$ cat src/rtl/sha_nonce_scheduler_pkg.sv
// Shared types and constants for the nonce scheduler and its found-nonce slot.
package sha_nonce_scheduler_pkg;

    localparam int NONCE_W = 32;

    typedef enum logic [1:0] {
        ST_IDLE  = 2'd0,
        ST_START = 2'd1,
        ST_RUN   = 2'd2,
        ST_DRAIN = 2'd3
    } state_t;

endpackage

$ cat src/rtl/sha_found_slot.sv
// One-entry winner register: loads next cycle when empty or being drained the same cycle.
// Holds until i_rdy; a winner arriving while full is dropped and flagged in sticky o_ovf.
module sha_found_slot
    import sha_nonce_scheduler_pkg::*;
(
    input  logic               i_clk,
    input  logic               i_rst,
    input  logic               i_load_vld,
    input  logic [NONCE_W-1:0] i_load_dat,
    input  logic               i_clr_ovf,
    input  logic               i_rdy,
    output logic               o_vld,
    output logic [NONCE_W-1:0] o_dat,
    output logic               o_ovf
);

    logic               r_vld;
    logic [NONCE_W-1:0] r_dat;
    logic               r_ovf;
    logic               w_take;
    logic               w_accept;

    assign w_take   = r_vld && i_rdy;
    assign w_accept = i_load_vld && (!r_vld || w_take);

    always_ff @(posedge i_clk) begin
        if (!i_rst) begin
            r_vld <= 1'b0;
            r_dat <= '0;
            r_ovf <= 1'b0;
        end else begin
            if (w_accept) begin
                r_dat <= i_load_dat;
                r_vld <= 1'b1;
            end else if (w_take) begin
                r_vld <= 1'b0;
            end
            // A lost winner outranks the clear so it is never silently hidden.
            if (i_load_vld && !w_accept) begin
                r_ovf <= 1'b1;
            end else if (i_clr_ovf) begin
                r_ovf <= 1'b0;
            end
        end
    end

    assign o_vld = r_vld;
    assign o_dat = r_dat;
    assign o_ovf = r_ovf;

endmodule

$ cat src/rtl/sha_nonce_scheduler.sv
// Feeds one pipelined double-SHA core: newblock beat, then one nonce per cycle; matches results.
// Job accepted -> first beat next cycle; hit -> found next cycle; beats never stall, slot overflows.
module sha_nonce_scheduler
    import sha_nonce_scheduler_pkg::*;
#(
    parameter logic [NONCE_W-1:0] PROCESSORINDEX = '0,
    parameter logic [NONCE_W-1:0] NUMPROCESSORS  = 32'd1,
    parameter int                 MAX_INFLIGHT   = 256
) (
    input  logic               i_clk,
    input  logic               i_rst,
    input  logic               i_job_valid,
    output logic               o_job_ready,
    input  logic [NONCE_W-1:0] i_job_target,
    input  logic               i_abort,
    output logic               o_core_valid,
    output logic               o_core_newblock,
    output logic [NONCE_W-1:0] o_core_nonce,
    input  logic               i_res_valid,
    input  logic               i_res_newblock,
    input  logic [NONCE_W-1:0] i_res_hash_top,
    output logic               o_found_valid,
    input  logic               i_found_ready,
    output logic [NONCE_W-1:0] o_found_nonce,
    output logic               o_busy,
    output logic               o_overflow
);

    localparam int CNT_W = $clog2(MAX_INFLIGHT + 1);

    state_t             r_state;
    state_t             w_state_nxt;
    logic [NONCE_W-1:0] r_nonce_ctr;
    logic [NONCE_W-1:0] r_target;
    logic [NONCE_W-1:0] r_ret_nonce;
    logic [CNT_W-1:0]   r_inflight;
    logic               r_job_ok;
    logic               r_synced;
    logic               r_abort_pend;

    logic               w_job_acc;
    logic               w_beat;
    logic               w_newblock;
    logic               w_abort_hon;
    logic               w_drain_done;
    logic               w_abort_now;
    logic [NONCE_W:0]   w_sum;
    logic [NONCE_W-1:0] w_res_nonce;
    logic               w_res_dec;
    logic               w_hit;

    assign w_sum     = {1'b0, r_nonce_ctr} + {1'b0, NUMPROCESSORS};
    assign w_job_acc = (r_state == ST_IDLE) && i_job_valid;

    always_comb begin
        w_state_nxt  = r_state;
        w_beat       = 1'b0;
        w_newblock   = 1'b0;
        w_abort_hon  = 1'b0;
        w_drain_done = 1'b0;
        case (r_state)
            ST_IDLE: begin
                if (i_job_valid) w_state_nxt = ST_START;
            end
            ST_START: begin
                w_beat      = 1'b1;
                w_newblock  = 1'b1;
                w_state_nxt = ST_RUN;
            end
            ST_RUN: begin
                if (i_abort || r_abort_pend) begin
                    w_abort_hon = 1'b1;
                    w_state_nxt = ST_DRAIN;
                end else begin
                    w_beat = 1'b1;
                    // Carry out means the next nonce would wrap: this beat is the last one.
                    if (w_sum[NONCE_W]) w_state_nxt = ST_DRAIN;
                end
            end
            ST_DRAIN: begin
                if (r_inflight == '0 && !i_res_valid) begin
                    w_drain_done = 1'b1;
                    w_state_nxt  = ST_IDLE;
                end
            end
            default: w_state_nxt = ST_IDLE;
        endcase
    end

    assign w_abort_now = ((r_state == ST_START) && i_abort) || w_abort_hon;
    assign w_res_nonce = i_res_newblock ? PROCESSORINDEX : r_ret_nonce;
    assign w_res_dec   = i_res_valid && (r_inflight != '0);
    // Results only count once this job's newblock has come back and the job was not aborted.
    assign w_hit       = i_res_valid && r_job_ok && (i_res_newblock || r_synced)
                         && (i_res_hash_top <= r_target);

    always_ff @(posedge i_clk) begin
        if (!i_rst) begin
            r_state      <= ST_IDLE;
            r_nonce_ctr  <= '0;
            r_target     <= '0;
            r_ret_nonce  <= '0;
            r_inflight   <= '0;
            r_job_ok     <= 1'b0;
            r_synced     <= 1'b0;
            r_abort_pend <= 1'b0;
        end else begin
            r_state      <= w_state_nxt;
            r_abort_pend <= (r_state == ST_START) && i_abort;
            if (w_job_acc) begin
                r_target    <= i_job_target;
                r_nonce_ctr <= PROCESSORINDEX;
            end else if (w_beat) begin
                r_nonce_ctr <= w_sum[NONCE_W-1:0];
            end
            if (w_job_acc) begin
                r_job_ok <= 1'b1;
            end else if (w_abort_now || w_drain_done) begin
                r_job_ok <= 1'b0;
            end
            if (w_job_acc) begin
                r_synced <= 1'b0;
            end else if (i_res_valid && i_res_newblock) begin
                r_synced <= 1'b1;
            end
            if (i_res_valid) r_ret_nonce <= w_res_nonce + NUMPROCESSORS;
            if (w_beat && !w_res_dec) begin
                if (r_inflight < CNT_W'(MAX_INFLIGHT)) r_inflight <= r_inflight + 1'b1;
            end else if (!w_beat && w_res_dec) begin
                r_inflight <= r_inflight - 1'b1;
            end
        end
    end

    sha_found_slot u_found_slot (
        .i_clk      (i_clk),
        .i_rst      (i_rst),
        .i_load_vld (w_hit),
        .i_load_dat (w_res_nonce),
        .i_clr_ovf  (w_job_acc),
        .i_rdy      (i_found_ready),
        .o_vld      (o_found_valid),
        .o_dat      (o_found_nonce),
        .o_ovf      (o_overflow)
    );

    assign o_job_ready     = (r_state == ST_IDLE);
    assign o_busy          = (r_state != ST_IDLE);
    assign o_core_valid    = w_beat;
    assign o_core_newblock = w_newblock;
    assign o_core_nonce    = w_beat ? r_nonce_ctr : '0;

endmodule

$ cat config.mk
export PLATFORM = ihp-sg13g2
export DESIGN_NAME = sha_nonce_scheduler
export DESIGN_NICKNAME = d
export VERILOG_FILES = /design/src/rtl/sha_nonce_scheduler_pkg.sv /design/src/rtl/sha_found_slot.sv /design/src/rtl/sha_nonce_scheduler.sv
export SDC_FILE = /design/constraint.sdc
export NUM_CORES = 1
export LEC_CHECK = 0
export ABC_AREA = 1
export BUFFER_PORTS_ARGS = -buffer_cell sg13g2_buf_2
export CAP_MARGIN = 20
export CORE_MARGIN = 20
export CORE_UTILIZATION = 62
export DETAILED_ROUTE_END_ITERATION = 6
export HOLD_SLACK_MARGIN = 0.02
export PLACE_DENSITY_LB_ADDON = 0.05
export SYNTH_ARGS = -nofsm -noshare
export SYNTH_HDL_FRONTEND = slang
export SYNTH_SLANG_ARGS = --single-unit
$ cat constraint.sdc
create_clock -name i_clk -period 3.3 [get_ports i_clk]
set_input_delay 0.66 -clock i_clk [delete_from_list [all_inputs] [get_ports i_clk]]
set_output_delay 0.66 -clock i_clk [all_outputs]
set_load 0.01 [all_outputs]
[After elaboration in Yosys (flattened, before gate mapping)]
Cells that the tools add are included.
Operators by class
  muxes and demuxes: 23
  reductions and logical operators: 34
  add/sub/neg operators: 4
  $lt $le $gt $ge: 2
  bitwise logic cells: 1
  eq/ne operators: 7
Operators with widths (count)
  $mux W32: 2
  $add A32 B1 Y33 const B: 1
  $add A32 B1 Y32 const B: 1
  $le A32 B32 Y1: 1
  $mux W9: 3
  $logic_and A1 B1 Y1: 13
  $mux W1: 12
  $reduce_bool A2 Y1: 5
  $add A9 B1 Y9 const B: 1
  $logic_not A9 Y1: 1
  $lt A9 B9 Y1 const B: 1
  $reduce_bool A9 Y1: 1
  $sub A9 B1 Y9 const B: 1
  $mux W2: 4
  $pmux W2 S4: 1
  $logic_not A1 Y1: 5
  $logic_or A1 B1 Y1: 5
  $eq A2 B2 Y1 const B: 2
  $ne A2 B2 Y1 const B: 2
  $ne A3 B3 Y1 const B: 1
  $reduce_and A3 Y1: 1
  $eq A2 B1 Y1 const B: 1
  $logic_not A2 Y1: 1
  $ne A2 B1 Y1 const B: 1
  4 further kinds: 4
Word-level totals
  logic and storage cells: 82
  bits of input ports: 71
  register bits after elaboration: 144

[Depth between registers and ports, before layout]
Gate-level depths: netlist of run 1.
  word-level depth: 7
  mapped depth: 23

[By module]
From an unflattened synthesis of run 1, not the netlist that was laid out.
Second synthesis, totals
  cell total of the unflattened synthesis: 1092
  area, all modules: 14879.2 um^2
Modules (own cells, without submodules)
  sha_nonce_scheduler: cells an instance 875, sequential area each 5388.8 um^2, times used 1, area each 11742.1 um^2
  sha_found_slot: cells an instance 217, sequential area each 1665.6 um^2, times used 1, area each 3137.1 um^2

[Worst setup path before layout of run 1]
No wires, ideal clock.
  path kind: input -> register
  from: input i_res_newblock
  to: register r_ret_nonce[31]
  arrival: 2.010 ns
  stages on the path: 21
  setup slack: 1.171 ns
  required time: 3.181 ns
  cells stage by stage: buf_16 -> inv_8 -> nand2_2 -> nor2_2 -> nand2_2 -> nor2_2 -> nand2_2 -> nor2_2 -> nand2_2 -> nor2_2 -> nand2_2 -> nor2_2 -> nand3_1 -> nor2_2 -> nand2_2 -> nor2b_2 -> nand2_2 -> nor2_2 -> nand3_1 -> nand2_1 -> nor2_1
Between the ends
  longest elaborated chain between the ends: 2
Ends and longest elaborated chain
  from (decl): line sha_nonce_scheduler.sv:20  | input logic i_res_newblock,
  $mux W32: line sha_nonce_scheduler.sv:91  | assign w_res_nonce = i_res_newblock ? PROCESSORINDEX : r_ret_nonce;
  $add A32 B1 Y32: line sha_nonce_scheduler.sv:126  | if (i_res_valid) r_ret_nonce <= w_res_nonce + NUMPROCESSORS;
  to (signal assigned): line sha_nonce_scheduler.sv:126
  to (decl): line sha_nonce_scheduler.sv:35  | logic [NONCE_W-1:0] r_ret_nonce;
No other way between the ends.
A chain may end at the register's enable or synchronous reset.

[Final worst setup path of run 1]
  from: input i_res_hash_top[23]
  to: register u_found_slot.r_dat[18], in the netlist u_found_slot.o_dat[18]
Between the ends
  longest elaborated chain between the ends: 3
Ends and longest elaborated chain
  from (decl): line sha_nonce_scheduler.sv:21  | input logic [NONCE_W-1:0] i_res_hash_top,
  $le A32 B32 Y1: line sha_nonce_scheduler.sv:95  | && (i_res_hash_top <= r_target);
  $logic_and A1 B1 Y1: line sha_nonce_scheduler.sv:95
  $logic_and A1 B1 Y1: line sha_found_slot.sv:24  | assign w_accept = i_load_vld && (!r_vld || w_take);
  to (signal assigned): line sha_found_slot.sv:33  | r_dat <= i_load_dat;
  to (decl): line sha_found_slot.sv:18  | logic [NONCE_W-1:0] r_dat;
No other way between the ends.

==> metrics.md, run 1 <==
| Metric | Value |
|---|---|
| Share of layout cells above drive strength 1 | `15.7%` |
| Final TNS setup | `0 ns` |
| Detailed Routing Iterations Pass 1 | `5` |
| Synth-to-layout area growth | `27.1%` |
| Syn avg cell area | `13.6 µm²` |
| Vias in the first global route | `7614` |
| PnR Total Power | `0.00522 W` |
| Final #Nets | `1488` |
| Final Max Slew Viols | `0` |
| Post-Route Skew | `0.0104 ns` |
| All-Layer GR Usage | `10.4%` |
| Max-fanout violation count | `1` |
| Average wire per standard cell | `19.9 µm` |
| Worst Path Required | `3.55 ns` |
| Core ar. | `0.0225 mm²` |
| RSZ-0062 raised after global routing | `no` |
| Worst R2R Setup Slack | `1.00 ns` |
| Crit path DAT | `2.67 ns` |
| Most frequent cells in the layout | `nor2_1 (194), inv_1 (159), nand2_1 (144), dfrbpq_1 (144), tiehi (144)` |
| Antenna violations before repair | `0` |
| Min Tclk post-route | `2.42 ns` |
| Via count | `7631` |
| Clock Path Buffers | `3` |
| Worst slew pin tran | `0.361 ns` |
| Clock buffer count from CTS | `49` |
| Register-to-Register Path Depth | `15` |
| Pwr Density | `282 mW/mm²` |
| Post-Syn Area | `0.0146 mm²` |
| Hold Path Origin | `r_nonce_ctr[10]` |
| Clk pin slew, worst setup/hold paths | `0.03 ns` |
| CTS tree | `built` |
| Worst reg2reg path startpoint | `r_target[23]` |
| Clock Tree Root | `buf_8` |
| N_diodes | `0` |
| CP Launch Type | `input port` |
| Synth unique cells | `33` |
| Critical path endpoint category | `register` |
| Post CTS Setup Buffer Count | `0` |
| Hold Crit Endpoint | `r_nonce_ctr[10]` |
| CTS Hold Bufs | `0` |
| P_leak | `362 nW` |
| Top-Level Pins | `141` |
| Port Buffers | `140` |
| Failing checks | `fanout limit` |
| Tapcell count | `0` |
| Tightest Hold Check Type | `register to register` |
| Worst VDD drop | `0.00411 V` |
| Commonest register cell after synthesis | `dfrbpq_1` |
| Crit Reg-Reg Endpoint | `u_found_slot.o_dat[18]` |
| Die height | `193 µm` |
| First-pass GRT wire length | `45.8 mm` |
| CTS sink count | `144` |
| Largest net degree at the start of global routing | `17` |
| Non-filler instance count after layout | `1431` |
| WL final | `28.5 mm` |
| Commonest non-fill, non-tap cell in the layout | `nor2_1` |
| Hold Crit Depth | `2` |
| Max-cap violations | `0` |
| Final hold viol count | `0` |
| H-tree Lvls | `5` |
| Inst Count DP | `1366` |
| Layout Utilization | `82.2%` |
| Status | `complete, but fails checks` |
| Register bit total from synthesis | `144` |
| Gpl congestion | `0.548` |
| Setup CP Type | `input port to register` |
| Number of DRC markers in iteration 0 | `372` |
| Resize count post-CTS | `0` |
| Via/cell ratio | `5.33` |
| Synth Instances | `1068` |
| FP Rows | `39` |
| Period Utilization, post-route | `73.4%` |
| Grt total ovfl | `0` |
| Die ar. | `0.0373 mm²` |
| Max Clock Freq | `413 MHz` |
| Residual DRC | `0` |
| Crit Path Max Fanout | `8` |
| Clk Latency, worst-skew pair | `0.37 ns` |
| Initial Util | `64.7%` |
| Detail Route Antenna Nets | `0` |
| Total number of yosys warnings | `1` |
| DP HPWL | `21.9 mm` |
| Final setup violation count | `0` |
| Sequential area share after synthesis | `48.5%` |
| Slew HR | `85.6%` |
| Overall die width | `193 µm` |
[metal layers]
metal | routed length (µm) | GRT usage [%] | up-vias | share of wire, %
Metal1 | - | - | 4118 | -
Metal5 | 13 | 0 | - | 0.046
Metal2 | 15100 | 26.7 | 3329 | 53
Metal4 | 916 | 0.0362 | 3 | 3.2
Metal3 | 12400 | 16.0 | 181 | 44
[worst max-delay path by stage]
stage / startpoint / to / slack (ns) / depth (start not counted)
global route: i_res_hash_top[23] / u_found_slot.o_dat[21] / 0.65 / 15
finish: i_res_hash_top[23] / u_found_slot.o_dat[18] / 0.88 / 15
detailed placement: i_res_hash_top[23] / u_found_slot.o_dat[18] / 0.56 / 15
floorplan: i_res_newblock / r_ret_nonce[31] / 1.17 / 21
global placement: i_res_hash_top[23] / u_found_slot.o_dat[20] / 0.65 / 15
CTS: i_abort / o_core_nonce[14] / 0.89 / 10
[cell families (layout without fill, tap and decap cells)]
group,after synthesis,after routing,share of synthesized area (%)
flip-flops,144,144,48.5
other,1,144,0.0499
XOR/XNOR,11,11,1.10
AO/OA/AOI/OAI,175,175,11.2
buffers and inverters,195,415,8.45
AND/OR/NAND/NOR,542,542,30.7
[per-stage QoR]
step	area, µm²	hold slack [ns]	setup WS [ns]
after detailed placement	16900	0.284	0.555
after global placement	16900	0.275	0.651
after global routing	18500	0.319	0.651
after floorplan	15600	0.264	1.17
after CTS	18500	0.291	0.889
final	18500	0.294	0.878
[cell type report]
| cell class | count | area [µm²] |
|---|---|---|
| fill | 917 | 4000 |
| tie | 144 | 1050 |
| inverter | 145 | 804 |
| clock inverter | 16 | 87.1 |
| clock buffer | 49 | 1500 |
| sequential | 144 | 7050 |
| multi-input combinational | 728 | 6270 |
| timing repair buffer | 205 | 1740 |
[registers in the layout, indices dropped and copies added (netlist names)]
name / flops
r_abort_pend: 1
u_found_slot.o_vld: 1
r_target: 32
r_job_ok: 1
u_found_slot.o_dat: 32
r_ret_nonce: 32
r_synced: 1
u_found_slot.o_ovf: 1
r_nonce_ctr: 32
r_state: 2
r_inflight: 9
[critical path, cell delays in order]
cell	delay, ns
buf_2	0.06
nor2_1	0.04
inv_1	0.03
nand3_1	0.10
nor4_1	0.24
nand3_1	0.13
nor3_1	0.23
nand3_1	0.12
nand2_1	0.16
nand2_1	0.14
nor2b_1	0.26
buf_2	0.18
buf_1	0.19
nor2_1	0.07
nor2_1	0.06
[power by group]
group	switching (W)	internal [W]	total (W)
Sequential	0.0000481	0.00251	0.00256
Clock	0.000628	0.00145	0.00208
Combinational	0.000356	0.000221	0.000578
Total	0.00103	0.00418	0.00522
[cells in the mapped netlist (4+ instances only)]
| master | instances | area, µm² |
|---|---|---|
| nand2_2 | 14 | 152 |
| a22oi_1 | 13 | 141 |
| nor2_1 | 194 | 1410 |
| buf_1 | 46 | 334 |
| nor4_1 | 8 | 87.1 |
| a21oi_1 | 86 | 780 |
| dfrbpq_1 | 144 | 7050 |
| nand2_1 | 144 | 1050 |
| xor2_1 | 4 | 58.1 |
| inv_1 | 143 | 778 |
| nand4_1 | 32 | 348 |
| and2_1 | 4 | 36.3 |
| xnor2_1 | 7 | 102 |
| o21ai_1 | 72 | 653 |
| nand3_1 | 19 | 172 |
| nand2b_1 | 21 | 191 |
| nor2b_1 | 28 | 254 |
| nor3_1 | 58 | 526 |
| nor2_2 | 11 | 120 |
Note: power is estimated with default switching activity, not from simulation.
==> run 2: changes to the inputs <==
- ABC_AREA: 1 -> 0
- CORE_UTILIZATION: 62 -> 57
- clock period: 3.3 -> 2.5 ns (I/O delays scaled with it)
==> run 2 against run 1 <==
Effect of this change: the flow still finishes with violations (fanout limit); critical path type is now register to output port; global-route usage down 0.69 points; sequential cell count unchanged; area after synthesis shrank 0.26%.
==> metrics.md, run 2 <==
| Metric | Value |
|---|---|
| Setup WS pre-CTS | `0.252 ns` |
| Psw | `0.00129 W` |
| Synth area leaders | `dfrbpq_1 (49%), nand2_1 (5.5%), nor2_1 (4.3%), a21oi_1 (4.1%), nand3_1 (3.8%)` |
| Clk pwr share | `41.1%` |
| Grt total ovfl | `0` |
| Worst slew pin tran | `0.314 ns` |
| Tightest Hold Check Type | `register to register` |
| Synth area leader | `dfrbpq_1` |
| DP HPWL | `22.2 mm` |
| Final TNS setup | `0 ns` |
| CTS sink count | `144` |
| Hold slack | `0.291 ns` |
| FP Rows | `41` |
| Post-Route Skew | `0.00738 ns` |
| Synth-to-layout area growth | `25.2%` |
| H-tree Lvls | `5` |
| Resize count post-CTS | `0` |
| Port Buffers | `140` |
| Clk Latency, worst-skew pair | `0.37 ns` |
| Largest net degree at the start of global routing | `17` |
| Final #Nets | `1320` |
| Core ar. | `0.0247 mm²` |
| Slew HR | `87.5%` |
| Clk pin slew, worst setup/hold paths | `0.03 ns` |
| Max-cap violations | `0` |
| Sequential area share after synthesis | `48.6%` |
| Share of layout cells above drive strength 1 | `17.0%` |
| Die height | `200 µm` |
| Final worst slack | `0.422 ns` |
| Die ar. | `0.0398 mm²` |
| Residual DRC | `0` |
| RSZ-0062 raised after global routing | `no` |
| Switching share of power | `19.1%` |
| Final Max Slew Viols | `0` |
| Antenna violations before repair | `0` |
| Clock Tree Root | `buf_8` |
| Status | `complete, but fails checks` |
| Power share of the combinational group | `9.2%` |
| Clock buffer count from CTS | `49` |
| Post-Syn Area | `0.0145 mm²` |
| Failing checks | `fanout limit` |
| Number of DRC markers in iteration 0 | `334` |
| Worst VDD drop | `0.0148 V` |
| Most frequent cells in the layout | `buf_2 (144), dfrbpq_1 (144), tiehi (144)` |
| Max-fanout violation count | `1` |
| Via/cell ratio | `5.39` |
| Int Pwr | `0.00544 W` |
| Via count | `6803` |
| Fillers | `1138` |
| Worst R2R Setup Slack | `0.56 ns` |
| Syn avg cell area | `16.0 µm²` |
| PnR Total Power | `0.00672 W` |
| WL final | `28.5 mm` |
| P_leak | `515 nW` |
| Final setup violation count | `0` |
| CTS Hold Bufs | `0` |
| Critical path endpoint category | `output port` |
| Detailed Routing Iterations Pass 1 | `4` |
| CTS tree | `built` |
| Area share of the largest cell type after synthesis | `48.6%` |
| Overall die width | `200 µm` |
| Top-Level Pins | `141` |
| Average wire per standard cell | `22.6 µm` |
| Post CTS Setup Buffer Count | `0` |
| Total number of yosys warnings | `1` |
| Setup CP Type | `register to output port` |
| Pwr Density | `370 mW/mm²` |
| Gpl congestion | `0.535` |
| Final hold viol count | `0` |
| Vias in the first global route | `7042` |
| CP Launch Type | `register` |
| Reg power frac | `49.7%` |
| All-Layer GR Usage | `9.69%` |
| Detail Route Antenna Nets | `0` |
| Count leader, synth | `dfrbpq_1` |
| N_diodes | `0` |
| Worst Path Required | `2.00 ns` |
| Crit path DAT | `1.58 ns` |
| Synth unique cells | `40` |
| Synth Instances | `907` |
| Register bit total from synthesis | `144` |
| Tapcell count | `0` |
| Period Utilization, post-route | `83.1%` |
| Crit Path Max Fanout | `8` |
| Max Clock Freq | `481 MHz` |
| Post-synth top cells | `dfrbpq_1 (144), nand2_1 (111), nor2_1 (86), a21oi_1 (65), nand3_1 (61)` |
| Min Tclk post-route | `2.08 ns` |
| First-pass GRT wire length | `45.2 mm` |
| Clock Path Buffers | `3` |
| Initial Util | `58.8%` |
| Commonest register cell after synthesis | `dfrbpq_1` |
-- run 2: logic make-up (layout without fill, tap and decap cells) --
family | Yosys count | after routing | share of synthesized area [%]
and+or+nand+nor | 465 | 465 | 28.8
buffers and inverters | 90 | 303 | 6.25
xor gates and xnor gates | 67 | 67 | 6.70
DFF | 144 | 144 | 48.6
muxes | 5 | 5 | 0.625
other | 1 | 144 | 0.0500
AOI/OAI and AO/OA | 135 | 135 | 9.04
-- run 2: per-stage QoR --
step | std cells | util, % | instance area (µm²)
after detailed placement | 1198 | 67.2 | 16600
final | 1263 | 73.6 | 18200
after floorplan | 1050 | - | 15600
after global routing | 1263 | 73.6 | 18200
after CTS | 1263 | 73.6 | 18200
after global placement | 1198 | 67.2 | 16600
-- run 2: path summary, 6_finish.rpt --
path                                from                endpoint  depth (start not counted)
setup reg to reg            r_target[11]  u_found_slot.o_dat[22]                         11
hold reg to reg   u_found_slot.o_dat[19]  u_found_slot.o_dat[19]                          2
setup / recovery              r_state[0]         o_core_nonce[0]                          6
hold / removal    u_found_slot.o_dat[19]  u_found_slot.o_dat[19]                          2
-- run 2: power groups by stage --
| stage | sequential, W | combinational, W | clock [W] |
|---|---|---|---|
| 2_1_floorplan | 0.00333 | 0.000517 | 0 |
| 3_3_place_gp | 0.00336 | 0.000597 | 0 |
| 3_5_place_dp | 0.00337 | 0.000610 | 0 |
| 4_1_cts | 0.00334 | 0.000615 | 0.00278 |
| 5_1_grt | 0.00335 | 0.000689 | 0.00290 |
| 6_report | 0.00334 | 0.000618 | 0.00276 |
-- run 2: layer usage --
metal	global-route usage [%]	up-vias	routed length, µm
Metal1	-	3750	-
Metal2	25.3	2962	16100
Metal3	14.5	91	12000
Metal5	0	-	0
Metal4	0.146	0	420
-- run 2: cell type report --
| cell class | count | area, µm² | share of cell area [%] |
|---|---|---|---|
| clock buffers | 49 | 1500 | 8.27 |
| clock inverters | 16 | 87.1 | 0.479 |
| inverters | 26 | 143 | 0.788 |
| multi-input cells | 672 | 6550 | 36.0 |
| flip-flops and latches | 144 | 7050 | 38.8 |
| tie cells | 144 | 1050 | 5.75 |
| repair buffers | 212 | 1800 | 9.90 |
-- run 2: critical path, cell delays in order (launching register included) --
cell	delay (ns)
dfrbpq_1	0.23
nor3_2	0.16
a21oi_2	0.18
buf_1	0.14
buf_1	0.14
nor2b_1	0.21
buf_2	0.15
==> run 3: changes to the inputs <==
- ABC_AREA: 0 -> 1
- clock period: 2.5 -> 2.09 ns (I/O delays scaled with it)
==> run 3 against run 2 <==
Effect of this change: the run still ends with fanout limit unresolved; sequential share of layout area shrank 1.1 points; register-to-register slack got worse by 0.32 ns; wire length decreased by 0.80%; largest power group unchanged.
==> metrics.md, run 3 (synthesized netlist as in run 1, its figures left out) <==
| Metric | Value |
|---|---|
| Switching share of power | `19.7%` |
| Pwr Density | `440 mW/mm²` |
| Tapcell count | `0` |
| Max-cap violations | `0` |
| Register-to-Register Path Depth | `14` |
| FP Rows | `41` |
| Overall die width | `200 µm` |
| Die ar. | `0.0399 mm²` |
| Max-fanout violation count | `1` |
| CTS sink count | `144` |
| Top-Level Pins | `141` |
| Hold Path Origin | `i_job_target[6]` |
| Initial Util | `58.9%` |
| Share of layout cells above drive strength 1 | `16.2%` |
| Metal3 Usage GRT | `16.1%` |
| Commonest non-fill, non-tap cell in the layout | `nor2_1` |
| Worst slew pin tran | `0.301 ns` |
| Worst reg2reg path startpoint | `r_nonce_ctr[1]` |
| All-Layer GR Usage | `9.70%` |
| Clock Path Buffers | `3` |
| Worst VDD drop | `0.00591 V` |
| Crit path DAT | `2.09 ns` |
| Critical-path cell list | `nand2_2 > nor2_2 > nand2_2 > nor4_2 > and2_1 > nand2_2 > nor3_2 > nand3_1 > nor2_2 > nand2_1 > nor2_2 > nand2_2 > o21ai_1 > a21oi_1` |
| Antenna violations before repair | `0` |
| Final worst slack | `0.238 ns` |
| Final setup violation count | `0` |
| Setup CP Type | `register to register` |
| CTS Hold Bufs | `0` |
| Crit Reg-Reg Endpoint | `r_nonce_ctr[30]` |
| Crit path top cell by count | `nand2_2` |
| Routed wl Metal3 | `13.0 mm` |
| Clock buffer count from CTS | `49` |
| Worst Path Required | `2.33 ns` |
| Busiest grt layer | `Metal2` |
| Metal4 Routed Length | `650 µm` |
| Via/cell ratio | `5.17` |
| Port Buffers | `140` |
| Post-Route Skew | `0.00613 ns` |
| Metal2 Routed Length | `14.6 mm` |
| Clock Tree Root | `buf_8` |
| Most frequent cells in the layout | `nor2_1 (194), inv_1 (159), buf_2 (147)` |
| CP Launch Type | `register` |
| Tightest Hold Check Type | `input port to register` |
| Final #Nets | `1506` |
| Min Tclk post-route | `1.85 ns` |
| Clk pwr share | `39.7%` |
| DP HPWL | `22.2 mm` |
| Crit path from | `r_nonce_ctr[1]` |
| Global routing usage on Metal2 | `23.4%` |
| Core ar. | `0.0247 mm²` |
| Critical path endpoint category | `register` |
| CP top delay family | `simple AND/OR/NAND/NOR gates` |
| Hold Crit Endpoint | `r_target[6]` |
| CTS tree | `built` |
| Worst R2R Setup Slack | `0.24 ns` |
| WL final | `28.3 mm` |
| N_diodes | `0` |
| Worst path depth | `14` |
| Period Utilization, post-route | `88.6%` |
| Failing checks | `fanout limit` |
| Hold Crit Depth | `3` |
| Final hold viol count | `0` |
| Final Max Slew Viols | `0` |
| Max Clock Freq | `540 MHz` |
| Crit Path Max Fanout | `4` |
| Clk pin slew, worst setup/hold paths | `0.02 ns` |
| Metal4 usage | `0.0672%` |
| Vias in the first global route | `7671` |
| Detailed Routing Iterations Pass 1 | `5` |
| RSZ-0062 raised after global routing | `no` |
| Layout Utilization | `75.8%` |
| Buf/Inv on CP | `0` |
| PnR Total Power | `0.00824 W` |
| Detail Route Antenna Nets | `0` |
| P_leak | `471 nW` |
| Worst path slowest cell | `dfrbpq_1` |
| Average wire per standard cell | `19.5 µm` |
| Slew HR | `88.0%` |
| Int Pwr | `0.00662 W` |
| Number of DRC markers in iteration 0 | `365` |
| Largest net degree at the start of global routing | `17` |
| Power share of the combinational group | `11.2%` |
| Status | `complete, but fails checks` |
| Via count | `7493` |
| Synth-to-layout area growth | `28.5%` |
| Clk Latency, worst-skew pair | `0.37 ns` |
| Die height | `200 µm` |
| Gpl congestion | `0.541` |
| Reg power frac | `49.1%` |
| Setup WS pre-CTS | `-0.0217 ns` |
| Final TNS setup | `0 ns` |
| First-pass GRT wire length | `45.8 mm` |
| Grt total ovfl | `0` |
| Psw | `0.00162 W` |
| H-tree Lvls | `5` |
| Residual DRC | `0` |
| Worst path max stage delay | `0.20 ns` |
==> run 3: cell count changes in the layout (fill, tap and decap cells not counted), moves of 15 or more <==
| cell | previous run | this run |
|---|---|---|
| nand2_1 | 111 | 144 |
| xor2_1 | 31 | 4 |
| a21oi_1 | 65 | 86 |
| nor2_1 | 86 | 194 |
| nor2b_1 | 58 | 28 |
| nand3_1 | 61 | 19 |
| xnor2_1 | 36 | 7 |
| nand4_1 | 47 | 32 |
| inv_1 | 41 | 159 |
| o21ai_1 | 47 | 72 |
| nor3_1 | 10 | 58 |
==> run 3: area by class of cell <==
class                      instances  area (µm²)
multi-input combinational        728        6280
inverter                         145         804
clock inverter                    16        87.1
clock buffer                      49        1500
tie                              144        1050
fill                            1201        5980
timing repair buffer             223        1940
sequential                       144        7050
==> run 3: metal layers <==
metal,part of all wire [%],vias to the layer above
Metal5,0.011,-
Metal4,2.3,2
Metal3,46,99
Metal2,52,3240
Metal1,-,4152
==> run 3: timing repair <==
item                       CTS  global route
setup buffers                0             1
gates resized for setup      0             4
setup endpoints to repair    0            15
hold endpoints to repair     0             0
==> run 3: worst max path at each step <==
stage | to
after global placement | u_found_slot.o_dat[20]
final | r_nonce_ctr[30]
after detailed placement | u_found_slot.o_dat[19]
after floorplan | r_ret_nonce[31]
after CTS | o_core_nonce[0]
after global routing | o_core_nonce[0]
==> run 3: power by group through the flow <==
| stage | Clock, W | Combinational, W | Sequential (W) |
|---|---|---|---|
| 3_5_place_dp | 0 | 0.000905 | 0.00407 |
| 2_1_floorplan | 0 | 0.000670 | 0.00406 |
| 6_report | 0.00327 | 0.000925 | 0.00404 |
| 3_3_place_gp | 0 | 0.000884 | 0.00407 |
| 5_1_grt | 0.00344 | 0.00105 | 0.00406 |
| 4_1_cts | 0.00330 | 0.000918 | 0.00404 |
==> run 3: worst min-delay path, delay by kind of cell <==
kind	cells	cell delay, ns
buffers and inverters	2	0.09
AOI/OAI and AO/OA	1	0.05
==> run 3: stage by stage <==
stage               instances  cell area (µm²)  hold slack, ns
detailed placement       1383            17100           0.282
finish                   1449            18700           0.217
floorplan                1211            15600           0.264
global placement         1383            17100           0.278
CTS                      1448            18700           0.197
global route             1449            18700           0.192
